### src/rtl/clock_time_keeper_pkg.sv
// Shared encodings, default timing constants and the BCD increment helper
// used by the clock time keeper and its key debouncers.
package clock_time_keeper_pkg;

  typedef enum logic [1:0] {
    MODE_RUN      = 2'd0,
    MODE_SET_HOUR = 2'd1,
    MODE_SET_MIN  = 2'd2
  } mode_e;

  localparam logic [3:0] DIGIT_DASH   = 4'hA;
  localparam int         CLK_HZ_DEF   = 50_000_000;
  localparam int         DEB_CNT_DEF  = 999_999;
  localparam logic [7:0] BCD_HOUR_MAX = 8'h23;
  localparam logic [7:0] BCD_MS_MAX   = 8'h59;

  // Two-digit packed BCD increment that wraps to 00 after lim.
  function automatic logic [7:0] bcd_inc(input logic [7:0] v, input logic [7:0] lim);
    if (v == lim)             return 8'h00;
    else if (v[3:0] == 4'd9)  return {v[7:4] + 4'd1, 4'd0};
    else                      return {v[7:4], v[3:0] + 4'd1};
  endfunction

endpackage

### src/rtl/clock_time_keeper_key_debounce.sv
// Raw active-low key -> synchronised, debounced level -> one-cycle press pulse.
module key_debounce #(
  parameter int DEB_CNT = 999_999
) (
  input  logic Clk,
  input  logic Reset,
  input  logic Key_In,
  output logic Key_Press
);

  localparam int CW = $clog2(DEB_CNT + 1);

  logic          r_sync0, r_sync1;
  logic          r_deb, r_armed, r_press;
  logic [CW-1:0] r_cnt;

  always_ff @(posedge Clk) begin
    r_sync0 <= Key_In;
    r_sync1 <= r_sync0;
  end

  // r_armed stays low until the key is seen released, so a key held
  // through reset cannot produce a press.
  always_ff @(posedge Clk) begin
    if (Reset) begin
      r_deb   <= 1'b1;
      r_cnt   <= '0;
      r_armed <= 1'b0;
      r_press <= 1'b0;
    end else begin
      r_press <= 1'b0;
      if (r_sync1) r_armed <= 1'b1;
      if (r_sync1 != r_deb) begin
        if (r_cnt == CW'(DEB_CNT)) begin
          r_deb   <= r_sync1;
          r_cnt   <= '0;
          r_press <= r_armed & ~r_sync1;
        end else begin
          r_cnt <= r_cnt + 1'b1;
        end
      end else begin
        r_cnt <= '0;
      end
    end
  end

  assign Key_Press = r_press;

endmodule

### src/rtl/clock_time_keeper.sv
// HH:MM:SS BCD time base with run/set-hour/set-minute modes and a
// registered 8-nibble display word for the hex8 scanner.
module clock_time_keeper
  import clock_time_keeper_pkg::*;
#(
  parameter int CLK_HZ  = CLK_HZ_DEF,
  parameter int DEB_CNT = DEB_CNT_DEF
) (
  input  logic        Clk,
  input  logic        Reset,
  input  logic        Key_Mode,
  input  logic        Key_Up,
  output logic [31:0] Disp_Data,
  output logic [1:0]  Mode,
  output logic        Sec_Tick
);

  localparam int PW = $clog2(CLK_HZ);

  mode_e         r_state, w_state_nxt;
  logic [PW-1:0] r_pre;
  logic          r_tick;
  logic [7:0]    r_hr, r_min, r_sec;
  logic [31:0]   r_disp;
  logic          w_mode_p, w_up_p, w_up_ev, w_run;

  key_debounce #(.DEB_CNT(DEB_CNT)) u_deb_mode (
    .Clk(Clk), .Reset(Reset), .Key_In(Key_Mode), .Key_Press(w_mode_p)
  );
  key_debounce #(.DEB_CNT(DEB_CNT)) u_deb_up (
    .Clk(Clk), .Reset(Reset), .Key_In(Key_Up), .Key_Press(w_up_p)
  );

  always_comb begin
    w_state_nxt = r_state;
    if (w_mode_p) begin
      case (r_state)
        MODE_RUN:      w_state_nxt = MODE_SET_HOUR;
        MODE_SET_HOUR: w_state_nxt = MODE_SET_MIN;
        default:       w_state_nxt = MODE_RUN;
      endcase
    end
  end

  // Mode press wins over a coincident up press.
  assign w_up_ev = w_up_p & ~w_mode_p;
  assign w_run   = (r_state == MODE_RUN) && (w_state_nxt == MODE_RUN);

  always_ff @(posedge Clk) begin
    if (Reset) r_state <= MODE_RUN;
    else       r_state <= w_state_nxt;
  end

  // Prescaler only runs while staying in RUN, so re-entry gives a full second.
  always_ff @(posedge Clk) begin
    if (Reset || !w_run) begin
      r_pre  <= '0;
      r_tick <= 1'b0;
    end else if (r_pre == PW'(CLK_HZ - 1)) begin
      r_pre  <= '0;
      r_tick <= 1'b1;
    end else begin
      r_pre  <= r_pre + 1'b1;
      r_tick <= 1'b0;
    end
  end

  always_ff @(posedge Clk) begin
    if (Reset) begin
      r_hr  <= 8'h00;
      r_min <= 8'h00;
      r_sec <= 8'h00;
    end else begin
      case (r_state)
        MODE_RUN: if (r_tick) begin
          r_sec <= bcd_inc(r_sec, BCD_MS_MAX);
          if (r_sec == BCD_MS_MAX) begin
            r_min <= bcd_inc(r_min, BCD_MS_MAX);
            if (r_min == BCD_MS_MAX) r_hr <= bcd_inc(r_hr, BCD_HOUR_MAX);
          end
        end
        MODE_SET_HOUR: if (w_up_ev) r_hr <= bcd_inc(r_hr, BCD_HOUR_MAX);
        default: begin
          if (w_up_ev)  r_min <= bcd_inc(r_min, BCD_MS_MAX);
          if (w_mode_p) r_sec <= 8'h00;
        end
      endcase
    end
  end

  always_ff @(posedge Clk) begin
    if (Reset) r_disp <= {8'h00, DIGIT_DASH, 8'h00, DIGIT_DASH, 8'h00};
    else       r_disp <= {r_hr, DIGIT_DASH, r_min, DIGIT_DASH, r_sec};
  end

  assign Disp_Data = r_disp;
  assign Mode      = r_state;
  assign Sec_Tick  = r_tick;

endmodule

### config.mk
export PLATFORM = asap7
export DESIGN_NAME = clock_time_keeper
export DESIGN_NICKNAME = d
export VERILOG_FILES = /design/src/rtl/clock_time_keeper_pkg.sv /design/src/rtl/clock_time_keeper_key_debounce.sv /design/src/rtl/clock_time_keeper.sv
export SDC_FILE = /design/constraint.sdc
export NUM_CORES = 1
export LEC_CHECK = 0
export BUFFER_PORTS_ARGS = -buffer_cell BUFx2_ASAP7_75t_R
export CAP_MARGIN = 20
export CORE_UTILIZATION = 40
export CORNER = TC
export DETAILED_ROUTE_END_ITERATION = 6
export MAX_ROUTING_LAYER = M5
export PLACE_DENSITY_LB_ADDON = 0.3
export SLEW_MARGIN = 5
export SYNTH_ARGS = -nofsm -noshare
export SYNTH_HDL_FRONTEND = slang
export SYNTH_SLANG_ARGS = --single-unit
### constraint.sdc
# times in ps, capacitances in fF
create_clock -name Clk -period 1010 [get_ports Clk]
set_clock_uncertainty 5 [all_clocks]
set_input_delay 0 -clock Clk [delete_from_list [all_inputs] [get_ports Clk]]
set_output_delay 0 -clock Clk [all_outputs]
set_load 1 [all_outputs]
==> Yosys cells after proc, flatten, opt, wreduce, memory -nomap -nowiden <==
Index checks and enable logic that the tools add are counted.
{ "totals": {"regBits": 135} }
{ "op_classes": {"addsub": 9, "eq_ne": 17, "n_mux": 21, "n_bitwise": 11, "reduce_logical": 19} }
{ "ops": {"columns": ["op", "count"], "rows": [
  ["8-bit two-way mux", 15],
  ["8-bit one-hot mux with 2 select lines", 3],
  ["20-bit by 1-bit adder with 20-bit output, second input constant", 2],
  ["20-bit == test, second input constant", 2],
  ["26-bit by 1-bit adder with 26-bit output, second input constant", 1],
  ["26-bit == test, second input constant", 1],
  ["4-bit by 1-bit adder with 4-bit output, second input constant", 6],
  ["8-bit by 7-bit == test with 1-bit output, second input constant", 2],
  ["4-bit == test, second input constant", 3],
  ["3-bit OR reduction", 4],
  ["8-bit by 6-bit == test with 1-bit output, second input constant", 1],
  ["1-bit NOT", 8],
  ["4-bit AND reduction", 2],
  ["2-bit nonzero test", 3],
  ["5-bit AND reduction", 1],
  ["2-bit logical NOT", 2],
  ["2-bit by 1-bit != test with 1-bit output, second input constant", 2],
  ["2-bit != test, second input constant", 2],
  ["2-bit one-hot mux with 2 select lines", 1],
  ["2-bit AND reduction", 2],
  ["1-bit AND", 3],
  ["3-bit by 1-bit != test with 1-bit output, second input constant", 1],
  ["3-bit AND reduction", 1],
  ["2-bit by 1-bit == test with 1-bit output, second input constant", 1],
  ["7 further kinds", 8]
]} }

==> Depth between registers and ports, before layout <==
Gate-level depths: netlist of the first run.
{ "depth": {"word_depth": 8, "ltp_mapped": 7, "ltp_nobuf": 6} }

==> Cells and area by module <==
A second synthesis of the first run with hierarchy kept.
{ "unflattened": {"cells_unflattened": 613, "area_unflattened_um2": 80.977} }
{ "by_module_without_submodules": {"columns": ["module", "instances", "cells_each", "area_per_inst_um2"], "rows": [
  ["clock_time_keeper", 1, 389, 49.324],
  ["key_debounce (u_deb_up)", 1, 119, 16.709],
  ["key_debounce (u_deb_mode)", 1, 105, 14.944]
]} }

==> Least setup slack after synthesis of the first run <==
No wires, ideal clock.
{ "synth_path": {"kind": "register -> register", "start": "reg r_pre[0]", "end": "reg r_pre[22]", "setup_ps": 20.2, "t_arrival_ps": 312.6, "t_required_ps": 984.8, "setup_slack_ps": 672.2, "stages_incl_launch_ff": 8, "path_buffers": 1, "period_less_slack_ps": 337.8, "cell_sequence": "DFFHQNx1 > OR5x2 > OR4x2 > OR3x1 > BUFx6f > OR3x1 > NAND2x1 > AND3x2"} }
{ "synth_between": {"elab_chain_cells": 2, "word_cells_on_any_way": 3} }
{ "synth_lines": {"columns": ["element", "line", "rtl"], "rows": [
  ["start: declaration", "clock_time_keeper.sv:21", "logic [PW-1:0] r_pre;"],
  ["start signal: assignment", "clock_time_keeper.sv:63", "r_pre <= r_pre + 1'b1;"],
  ["parallel branches: the longest is 2 deep, another holds 26-bit by 1-bit adder with 26-bit output", null, null]
]} }
Parallel ways; which one is timed is not known.
A chain may end at the register's enable or synchronous reset.

==> Worst setup path after layout of the first run <==
Ends and elaborated chain as after synthesis.

==> summary.md, run 1 <==
| Metric | Value |
|---|---|
| Distinct cell type count after synthesis | 35 |
| M2 usage | 0.126 |
| Post-Layout Cell Count | about 740 |
| Setup TNS | 0 ps |
| Final wirelength | between 1000 and 1500 um |
| Fmax achieved | 2.81 GHz |
| Post-layout utilization of the core | 0.454 |
| Per-instance average area after synthesis | ~0.13 sq um |
| Element type at the critical path end | flop |
| Pre-Repair DR Iteration Count | 4 |
| Power share of the combinational group | 0.021 |
| Dominant cell type by area after synthesis | DFFHQNx1_ASAP7_75t_R |
| Area of the die | between 200 and 300 sq um |
| DR vias/cell | around 6.3 |
| Wire length of the first global-routing pass | slightly below 2000 um |
| End point of the critical path | r_pre[22] |
| Shortest clock period the worst path allows after layout | approximately 360 ps |
| Switching share of power | 0.193 |
| Number of cells traversed by the worst register-to-register path | 6 |
| Worst Setup Path Type | flop to flop |
| Power per Cell Area | roughly 3400 nW/um^2 |
| Clock share of power | 0.470 |
| CTS clock-pin slew for the worst setup and hold paths | about 13 ps |
| Max cap viols | 0 |
| Buffering stage count on the worst path with inverters included | 0 |
| Area of the mapped netlist | between 70 and 80 sq um |
| Standby leakage power | about 80 nW |
| YS warnings | 1 |
| PnR worst setup slack | roughly 650 ps |
| Pwr Total | 0.298 mW |
| Maximum clock insertion buffer count | 2 |
| Flip-flop and latch count after synthesis | approximately 130 |
| Compound-cell area share of the yosys netlist | 0.0712 |
| Total gr overflow | 0 |
| Fillers | ~920 |
| P_int | around 0.24 mW |
| Setup Slack @ Placement | about 600 ps |
| Slew at the pin closest to its max-slew limit | ~150 ps |
| Final Hold Vio Count | 0 |
| Worst hold-check path type | input port to flop |
| Busiest layer in global routing | M2 |
| Final period util | 0.352 |
| Most frequent CP cell | OR3x1_ASAP7_75t_R |
| Result of the run | completed |
| Top-area cell type share of the netlist area | 0.474 |
| Via count | about 4.7k |
| GRT M3 Usage | 0.109 |
| CTS tree | done |
| Antenna diode count | 0 |
| Final Max Tran Viols | 0 |
| Area overhead of the layout relative to synthesis | 11.5% |
| Pin count of the biggest net entering global routing | 40 |
| Postcts setup bufs | 0 |
| Vias in the first global route | ~4.6k |
| Routability-driven placement congestion ratio | between 0.6 and 0.7 |
| Sequential power share | 0.509 |
| Number of clock sinks | ~130 |
| Number of buffers created by CTS | 17 |
| DRT iter0 DRCs | about 110 |
| Port Buf Inserts | 30 |
| Origin of the worst setup path | r_pre[0] |
| Category of cells accounting for the largest share of critical-path delay | simple AND/OR/NAND/NOR gates |
| Die boundary width | ~16 um |
| Overall die height | roughly 16 um |
| Share of the synthesized netlist area taken by xor and xnor gates | 0.0476 |
| Worst VDD drop | about 1000 uV |
| CTS H-tree depth | 4 |
| Data required time at the worst endpoint | between 1000 and 1500 ps |
| DR DRC count | 0 |
| R2R Setup Slk | about 650 ps |
| Largest family of logic cells by synthesized area | simple AND/OR/NAND/NOR gates |
| Series of cell instances along the critical path | OR5x2 -> OR4x2 -> OR3x1 -> OR3x1 -> NAND2x1 -> AND3x2 |
| Detailed-placement wirelength estimate | 785 um |
| Starting utilization of the core area | 0.408 |
| R2R Path End | r_pre[22] |
| Area contributors post-synth | DFFHQNx1_ASAP7_75t_R (47%), AND3x1_ASAP7_75t_R (7.0%), NAND2x1_ASAP7_75t_R (5.6%) |
| CP max-delay cell | DFFHQNx1_ASAP7_75t_R |
| Slew HR | 0.523 |
| Delay of the slowest cell on the worst path | 67 ps |
| All-Layer GR Usage | 0.0736 |
| Sequential cell area fraction in the yosys report | 0.474 |
| CTS Root Cell | BUFx4_ASAP7_75t_R |
| Max Fanout on Critical Path | 8 |
| Share of layout cells above drive strength 1 | 0.255 |
| Std-Cell Rows | between 50 and 60 |
| Startpoint of the lowest-slack register-to-register path | r_pre[0] |
| Number of nets in the final layout | around 640 |
| Area of the placeable core | approximately 190 sq um |
| Crit start category | flop |
| Dominant synthesized flop cell | DFFHQNx1_ASAP7_75t_R |
| Synthesized instance count | 590 |
| Simple-gate share of the synthesized area | 0.342 |
| Data arrival at the endpoint of the critical path | approximately 420 ps |
| RSZ-0062 raised after global routing | false |
| Post-DRT Antenna Nets | 0 |
| Stages on worst setup path | 6 |
| GR M4 Demand/Resource | 0.0225 |
| Clock latency at the later pin of the worst-skew pair | 83 ps |
| Switching pwr | about 0.057 mW |
| Share of synthesized registers carrying an async set or reset | 0 |
| Synthesized-area fraction occupied by adder cells | 0 |
| Dpl cells | between 700 and 800 |
| WL/cell | 1.51 um |
| Top Ports | 39 |
| Count of endpoints failing setup in the final report | 0 |
## logic make-up after synthesis
| group | after synthesis |
|---|---|
| AO/OA/AOI/OAI | 52 |
| buffers and inverters | 96 |
| flip-flops | 127 |
| XOR/XNOR | 23 |
| AND/OR/NAND/NOR | 290 |
| other | 2 |
## flip-flops by register name, indices dropped and copies added, names as in the netlist, 2 cells and up
name / cells
Mode: 2
Disp_Data: 24
r_sec: 8
u_deb_up.r_cnt: 20
u_deb_mode.r_cnt: 20
r_pre: 26
r_min: 8
r_hr: 8
## how the worst min path moves through the flow
stage,end,start,cells after the start
2_1_floorplan,u_deb_mode.r_sync0,Key_Mode,0
3_3_place_gp,u_deb_mode.r_sync0,Key_Mode,1
3_5_place_dp,u_deb_mode.r_sync0,Key_Mode,1
4_1_cts,r_hr[1],Reset,5
5_1_grt,r_hr[1],Reset,5
6_report,r_hr[1],Reset,5
## worst reg2reg max path, stage by stage (launching register included)
cell                  delay [ps]
DFFHQNx1_ASAP7_75t_R          67
OR5x2_ASAP7_75t_R             66
OR4x2_ASAP7_75t_R             61
OR3x1_ASAP7_75t_R             58
OR3x1_ASAP7_75t_R             42
NAND2x1_ASAP7_75t_R           13
AND3x2_ASAP7_75t_R            29
## synth_stat cells (3+ instances only)
cell and instances:
AND2x2_ASAP7_75t_R 33, DFFHQNx1_ASAP7_75t_R 127, XOR2x2_ASAP7_75t_R 12, AND3x1_ASAP7_75t_R 63, OR4x1_ASAP7_75t_R 20, BUFx2_ASAP7_75t_R 26, OR4x2_ASAP7_75t_R 3, OAI21x1_ASAP7_75t_R 12
OR2x2_ASAP7_75t_R 20, OA211x2_ASAP7_75t_R 3, XNOR2x2_ASAP7_75t_R 9, NOR2x1_ASAP7_75t_R 37, OA21x2_ASAP7_75t_R 7, AOI21x1_ASAP7_75t_R 8, OR5x1_ASAP7_75t_R 7, AND4x1_ASAP7_75t_R 12
AO21x1_ASAP7_75t_R 17, AND5x1_ASAP7_75t_R 9, OR3x1_ASAP7_75t_R 29, NAND2x1_ASAP7_75t_R 50, INVx1_ASAP7_75t_R 69
## final cells by class
cell class              count  area [sq um]  area share
clock buffers              26          4.46      0.0512
repair buffers             45          3.30      0.0378
tie cells                   8         0.350     0.00402
multi-input cells         365          36.0       0.413
well taps                 102          2.97      0.0341
flip-flops and latches    127          37.0       0.425
inverters                  69          3.02      0.0346
## power groups by stage
stage	clock network, mW	registers (mW)	logic (mW)
2_1_floorplan	0	0.156	0.00558
3_3_place_gp	0	0.156	0.00526
3_5_place_dp	0	0.156	0.00533
4_1_cts	0.142	0.152	0.00623
5_1_grt	0.147	0.152	0.00660
6_report	0.140	0.152	0.00621
## through the flow
step / instance area [sq um] / hold slack [ps]
CTS: 87.1 / 11.5
global placement: 81.6 / 0.843
detailed placement: 81.6 / 1.40
finish: 87.1 / 12.0
global route: 87.1 / 12.7
floorplan: 78.4 / -15.6
## repair_timing
| action | CTS | global route |
|---|---|---|
| endpoints found under the hold margin | 35 | 0 |
| gates resized for setup | 0 | 0 |
| endpoints found under the setup margin | 0 | 0 |
| hold buffers | 14 | 0 |
## per-layer routing
metal / wire [um] / vias to the layer above
M4: 60 / 35
M2: 481 / 2477
M3: 544 / 161
M6: 0 / 0
M1: - / 2030
M7: 0 / -
M5: 31 / 0
## cells in the final DEF, fill, tap and decap left out, drive strengths merged, types with 9 or more instances in the layout
cell / instances
AND2: 34
AND3: 64
AND4: 12
AND5: 9
AO21: 17
BUF: 71
DFFHQN: 127
INV: 69
NAND2: 50
NOR2: 37
OAI21: 12
OR2: 22
OR3: 29
OR4: 23
XNOR2: 11
XOR2: 12
No activity file was read; power rests on OpenSTA's default activity.
==> run 2: changes to the inputs <==
==> constraint.sdc (replaced) <==
# times in ps, capacitances in fF
create_clock -name Clk -period 299 [get_ports Clk]
set_clock_uncertainty 5 [all_clocks]
set_input_delay 0 -clock Clk [delete_from_list [all_inputs] [get_ports Clk]]
set_output_delay 0 -clock Clk [all_outputs]
set_load 1 [all_outputs]
==> run 2 against run 1 <==
- the flow now finishes with violations (negative setup slack)
- first-iteration DRC count decreased by 35%
- maximum frequency rose by 17%
- utilization is 4.5 points higher
- non-clock buffer count rose by 87
- critical path depth unchanged
- sequential cell count did not move
- routed wire length rose by 13%
- count of clock-buffer cells in the layout grew 3
- clock power grew to 3.8 times the previous value
- sequential power rose to 3.4 times the previous value
- hold slack got worse by 8.4 ps
- largest cell class unchanged
==> summary.md, run 2 (synthesis results as in run 1) <==
| Metric | Value |
|---|---|
| Result of the run | finished, violations left |
| Sum of M4 wire segment lengths after detailed routing | around 64 um |
| Category of cells accounting for the largest share of critical-path delay | simple AND/OR/NAND/NOR gates |
| Final wirelength | between 1000 and 1500 um |
| Sum of routed wire segments on M2 | about 520 um |
| Die boundary width | 16.0 um |
| Startpoint of the lowest-slack register-to-register path | r_pre[3] |
| Worst hold path cell count | 6 |
| Maximum clock insertion buffer count | 2 |
| Power per Cell Area | around 11000 nW/um^2 |
| Worst-case hold path end point | Disp_Data[31] |
| R2R Path End | r_pre[22] |
| Slew at the pin closest to its max-slew limit | between 100 and 150 ps |
| Delay of the slowest cell on the worst path | roughly 60 ps |
| Vias in the first global route | approximately 5k |
| Number of cells traversed by the worst register-to-register path | 6 |
| CTS clock-pin slew for the worst setup and hold paths | about 14 ps |
| Number of nets in the final layout | around 720 |
| Final period util | 1.01 |
| Antenna diode count | 0 |
| Overall die height | ~16 um |
| Worst VDD drop | 3460 uV |
| Slew HR | 0.602 |
| Starting utilization of the core area | 0.408 |
| Standby leakage power | just under 100 nW |
| Pre-Repair DR Iteration Count | 3 |
| Clock latency at the later pin of the worst-skew pair | about 83 ps |
| Post-layout instance area | 95.8 sq um |
| Wire length of the first global-routing pass | ~2200 um |
| DRT iter0 DRCs | just over 70 |
| Data required time at the worst endpoint | about 360 ps |
| Worst Hold Launch | Reset |
| Fmax achieved | between 3 and 4 GHz |
| Buffering stage count on the worst path with inverters included | 0 |
| Total gr overflow | 0 |
| RSZ-0062 raised after global routing | true |
| Final Hold Vio Count | 0 |
| Max Fanout on Critical Path | 6 |
| Flip-flop count of the largest register after layout | 26 |
| Via count | approximately 5.1k |
| Std-Cell Rows | about 50 |
| Worst hold-check path type | input port to flop |
| Area overhead of the layout relative to synthesis | 22.5% |
| Number of clock sinks | 127 |
| Pwr Total | approximately 1.1 mW |
| Max cap viols | 0 |
| DR vias/cell | 6.15 |
| Number of buffers created by CTS | 17 |
| Area of the die | approximately 260 sq um |
| Violated checks | negative setup slack |
| Port Buf Inserts | 30 |
| CP max-delay cell | OR5x2_ASAP7_75t_R |
| Post-DRT Antenna Nets | 0 |
| Setup TNS | -10.6 ps |
| CTS tree | done |
| Routability-driven placement congestion ratio | 0.598 |
| CTS H-tree depth | 4 |
| PnR worst setup slack | -4.30 ps |
| Post-layout utilization of the core | 0.499 |
| Share of layout cells above drive strength 1 | 0.352 |
| Final Max Tran Viols | 0 |
| Most frequent cells in the layout | DFFHQNx1_ASAP7_75t_R (127), BUFx3_ASAP7_75t_R (81), INVx1_ASAP7_75t_R (69) |
| Top Ports | 39 |
| All-Layer GR Usage | 0.0812 |
| WL/cell | 1.51 um |
| Post-Place Cell Area | ~88 sq um |
| Shortest clock period the worst path allows after layout | 303 ps |
| M3 layer wire length in the routed design | 640 um |
| Most common cell after layout, fill and taps aside | DFFHQNx1_ASAP7_75t_R |
| Count of endpoints failing setup in the final report | 3 |
| Detailed-placement wirelength estimate | between 800 and 900 um |
| Element type at the critical path end | flop |
| Area of the placeable core | approximately 190 sq um |
| CTS Root Cell | BUFx4_ASAP7_75t_R |
| Worst Setup Path Type | flop to flop |
| DR DRC count | 0 |
| Register ranked first by flip-flop count | r_pre |
| Crit start category | flop |
| Pin count of the biggest net entering global routing | 23 |
| R2R Setup Slk | -4 ps |
| Data arrival at the endpoint of the critical path | between 300 and 400 ps |
| Series of cell instances along the critical path | OR5x2 -> OR4x2 -> OR3x2 -> OR3x1 -> NAND2x1 -> AND3x2 |
-- run 2: cell types whose count changed in the layout (fill, tap and decap cells not counted), sizes merged --
cell	before	now
BUF	71	161
INV	69	71
-- run 2: tightest hold or removal path: cells and delay by family --
kind / cells / cell delay, ps
buffers and inverters: 5 / 88
AND/OR/NAND/NOR: 1 / 14
-- run 2: routing by layer --
metal,share of wire,global-route usage
M7,0,-
M6,0,-
M5,0.023,0.0182
M4,0.051,0.0221
M3,0.51,0.131
M2,0.42,0.132
-- run 2: worst max-delay path by stage --
stage                     startpoint         to  slack, ps  cells after the start
after floorplan             r_pre[0]  r_pre[22]        -39                      7
after global placement      r_pre[4]  r_pre[22]         -4                      6
after detailed placement    r_pre[3]  r_pre[22]         -8                      6
after CTS                   r_pre[4]  r_pre[20]         -7                      6
after global routing        r_pre[3]  r_pre[20]        -11                      6
final                       r_pre[3]  r_pre[22]         -4                      6
-- run 2: power by group --
group / internal [mW] / switching (mW) / total [mW]
logic: 0.0135 / 0.0155 / 0.0291
registers: 0.509 / 0.00200 / 0.511
clock network: 0.336 / 0.191 / 0.527
-- run 2: area by class of cell --
class	instances	area (sq um)
clock inverter	2	0.146
tap	102	2.97
sequential	127	37.0
inverter	69	3.02
clock buffer	29	5.03
fill	971	96.1
multi-input combinational	365	36.0
tie	8	0.350
timing repair buffer	132	11.2
-- run 2: timing repair --
action | 4_1_cts | 5_1_grt
gates cloned | 1 | 0
pin swaps | 4 | 9
setup endpoints to repair | 6 | 40
hold buffers | 16 | 0
hold endpoints to repair | 61 | 0
setup buffers | 2 | 7
gates resized for setup | 1 | 7
-- run 2: metrics by stage --
stage | setup WS, ps | hold slack [ps] | std cells
final | -4.30 | 3.62 | 834
after global placement | -4.05 | 0.648 | 777
after global routing | -11.0 | 3.94 | 834
after CTS | -6.66 | 1.84 | 827
after floorplan | -38.7 | -15.6 | 596
after detailed placement | -7.62 | 0.828 | 777
==> run 3: changes to the inputs <==
--- a/config.mk
+++ b/config.mk
@@ -6,12 +6,12 @@
 export NUM_CORES = 1
 export LEC_CHECK = 0
 export BUFFER_PORTS_ARGS = -buffer_cell BUFx2_ASAP7_75t_R
-export CAP_MARGIN = 20
 export CORE_UTILIZATION = 40
 export CORNER = TC
 export DETAILED_ROUTE_END_ITERATION = 6
 export MAX_ROUTING_LAYER = M5
 export PLACE_DENSITY_LB_ADDON = 0.3
+export SETUP_SLACK_MARGIN = 50.0
 export SLEW_MARGIN = 5
 export SYNTH_ARGS = -nofsm -noshare
 export SYNTH_HDL_FRONTEND = slang
==> constraint.sdc (replaced) <==
# times in ps, capacitances in fF
create_clock -name Clk -period 365 [get_ports Clk]
set_clock_uncertainty 5 [all_clocks]
set_input_delay 0 -clock Clk [delete_from_list [all_inputs] [get_ports Clk]]
set_output_delay 0 -clock Clk [all_outputs]
set_load 1 [all_outputs]
==> run 3 against run 2 <==
- the run now ends clean
- combinational power down 23%
- utilization down 2.4 points
- routed wire length down 6.3%
- worst setup slack better by 59 ps
- maximum frequency down 2.2%
- sequential power down 18%
- die area unchanged
- sequential cell count unchanged
- hold slack worse by 1.9 ps
- critical path depth unchanged
- critical endpoint is now u_deb_mode.r_cnt[17]
- largest power group unchanged
==> summary.md, run 3 (synthesis results as in run 1) <==
| Metric | Value |
|---|---|
| Result of the run | completed |
| Starting utilization of the core area | 0.408 |
| P_int | 0.737 mW |
| Fillers | a little over 900 |
| Number of clock sinks | 127 |
| DRT iter0 DRCs | 80 |
| Wire length of the first global-routing pass | 2020 um |
| Final Max Tran Viols | 0 |
| CTS H-tree depth | 4 |
| Power per Cell Area | roughly 10000 nW/um^2 |
| CTS tree | done |
| Most common cell after layout, fill and taps aside | DFFHQNx1_ASAP7_75t_R |
| Power share of the combinational group | 0.025 |
| Setup TNS | 0 ps |
| Worst hold-check path type | input port to flop |
| Number of nets in the final layout | 663 |
| Area of the placeable core | about 190 sq um |
| PnR worst setup slack | about 55 ps |
| Pre-Repair DR Iteration Count | 3 |
| Post-Layout Cell Count | 772 |
| CTS clock-pin slew for the worst setup and hold paths | 14 ps |
| Share of layout cells above drive strength 1 | 0.296 |
| Area overhead of the layout relative to synthesis | 16.5% |
| Clock latency at the later pin of the worst-skew pair | approximately 85 ps |
| Max cap viols | 0 |
| Data arrival at the endpoint of the critical path | between 300 and 400 ps |
| Flip-flop count of the largest register after layout | 26 |
| Port Buf Inserts | 30 |
| Shortest clock period the worst path allows after layout | 310 ps |
| Slew HR | 0.519 |
| Data required time at the worst endpoint | between 400 and 500 ps |
| Switching share of power | 0.187 |
| DR DRC count | 0 |
| Max Fanout on Critical Path | 4 |
| Number of buffers created by CTS | 17 |
| Crit start category | flop |
| Most frequent cells in the layout | DFFHQNx1_ASAP7_75t_R (127), INVx1_ASAP7_75t_R (69), AND3x1_ASAP7_75t_R (61) |
| Antenna diode count | 0 |
| Combined flip-flop and latch cell area | ~37 sq um |
| Clock share of power | 0.514 |
| All-Layer GR Usage | 0.0760 |
| Area of combinational cells with multiple inputs | 36.5 sq um |
| Post-layout utilization of the core | 0.475 |
| Std-Cell Rows | 51 |
| CTS Root Cell | BUFx4_ASAP7_75t_R |
| Detailed-placement wirelength estimate | a little over 800 um |
| WL/cell | approximately 1.5 um |
| Worst VDD drop | roughly 3000 uV |
| Dpl cells | 711 |
| Final Hold Vio Count | 0 |
| Overall die height | approximately 16 um |
| Total gr overflow | 0 |
| Routability-driven placement congestion ratio | 0.575 |
| Final period util | 0.849 |
| Vias in the first global route | ~4.7k |
| Pin count of the biggest net entering global routing | 39 |
| Pwr Total | 0.907 mW |
| Via count | 4846 |
| Final wirelength | between 1000 and 1500 um |
| Sequential power share | 0.461 |
| Slew at the pin closest to its max-slew limit | between 150 and 200 ps |
| Register ranked first by flip-flop count | r_pre |
| Count of endpoints failing setup in the final report | 0 |
| Setup Slack @ Placement | about 20 ps |
| RSZ-0062 raised after global routing | true |
| DR vias/cell | 6.28 |
| Worst Setup Path Type | flop to flop |
| Switching pwr | about 0.17 mW |
| Standby leakage power | 87.4 nW |
| Element type at the critical path end | flop |
| Fmax achieved | roughly 3.2 GHz |
| Top Ports | 39 |
| Maximum clock insertion buffer count | 2 |
| Die boundary width | roughly 16 um |
| Area of the die | ~260 sq um |
| Post-DRT Antenna Nets | 0 |
==> run 3: layer usage <==
metal	track usage	share of wire	vias up	wire length (um)
M6	-	0	0	0
M4	0.0228	0.049	39	58
M3	0.118	0.50	141	590
M5	0.0217	0.031	0	36
M2	0.122	0.42	2579	494
M1	-	-	2087	-
M7	-	0	-	0
==> run 3: layout make-up <==
cell class	count	area share
sequential	127	0.406
multi-input combinational	366	0.401
timing repair buffer	70	0.0613
clock buffer	29	0.0608
inverter	69	0.0331
tap	102	0.0326
tie	8	0.00384
clock inverter	1	0.000800
==> run 3: what timing repair did <==
item | 4_1_cts | 5_1_grt
hold buffers | 15 | 0
pin swaps | 5 | 14
gates resized for setup | 5 | 2
setup buffers | 10 | 5
endpoints found under the hold margin | 52 | 0
gates cloned | 0 | 1
setup endpoints to repair | 46 | 39
==> run 3: power by group through the flow <==
stage | Sequential (mW) | Combinational, mW | Clock [mW]
after floorplan | 0.431 | 0.0154 | 0
after global placement | 0.431 | 0.0172 | 0
after detailed placement | 0.431 | 0.0174 | 0
after CTS | 0.419 | 0.0215 | 0.472
after global routing | 0.418 | 0.0236 | 0.487
final | 0.419 | 0.0223 | 0.466
==> run 3: final timing paths <==
kind | start | depth (start not counted) | end | slack, ps
setup / recovery | u_deb_mode.r_cnt[3] | 6 | u_deb_mode.r_cnt[17] | 55
hold / removal | Reset | 6 | r_sec[3] | 2
setup reg to reg | u_deb_mode.r_cnt[3] | 6 | u_deb_mode.r_cnt[17] | 55
hold reg to reg | u_deb_mode.r_sync0 | 1 | u_deb_mode.r_sync1 | 36
==> run 3: worst max-delay path, stage by stage, from the launching register on <==
cell,delay (ps)
DFFHQNx1_ASAP7_75t_R,58
OR5x1_ASAP7_75t_R,54
OR4x1_ASAP7_75t_R,44
OR4x1_ASAP7_75t_R,48
OR2x2_ASAP7_75t_R,32
XOR2x2_ASAP7_75t_R,34
AND2x2_ASAP7_75t_R,19
==> run 3: stage by stage <==
stage / hold WS (ps) / cell area, sq um
2_1_floorplan: -15.6 / 78.4
3_3_place_gp: 0.710 / 82.5
3_5_place_dp: 0.723 / 82.5
4_1_cts: 0.718 / 90.4
5_1_grt: 1.65 / 91.1
6_report: 1.74 / 91.1
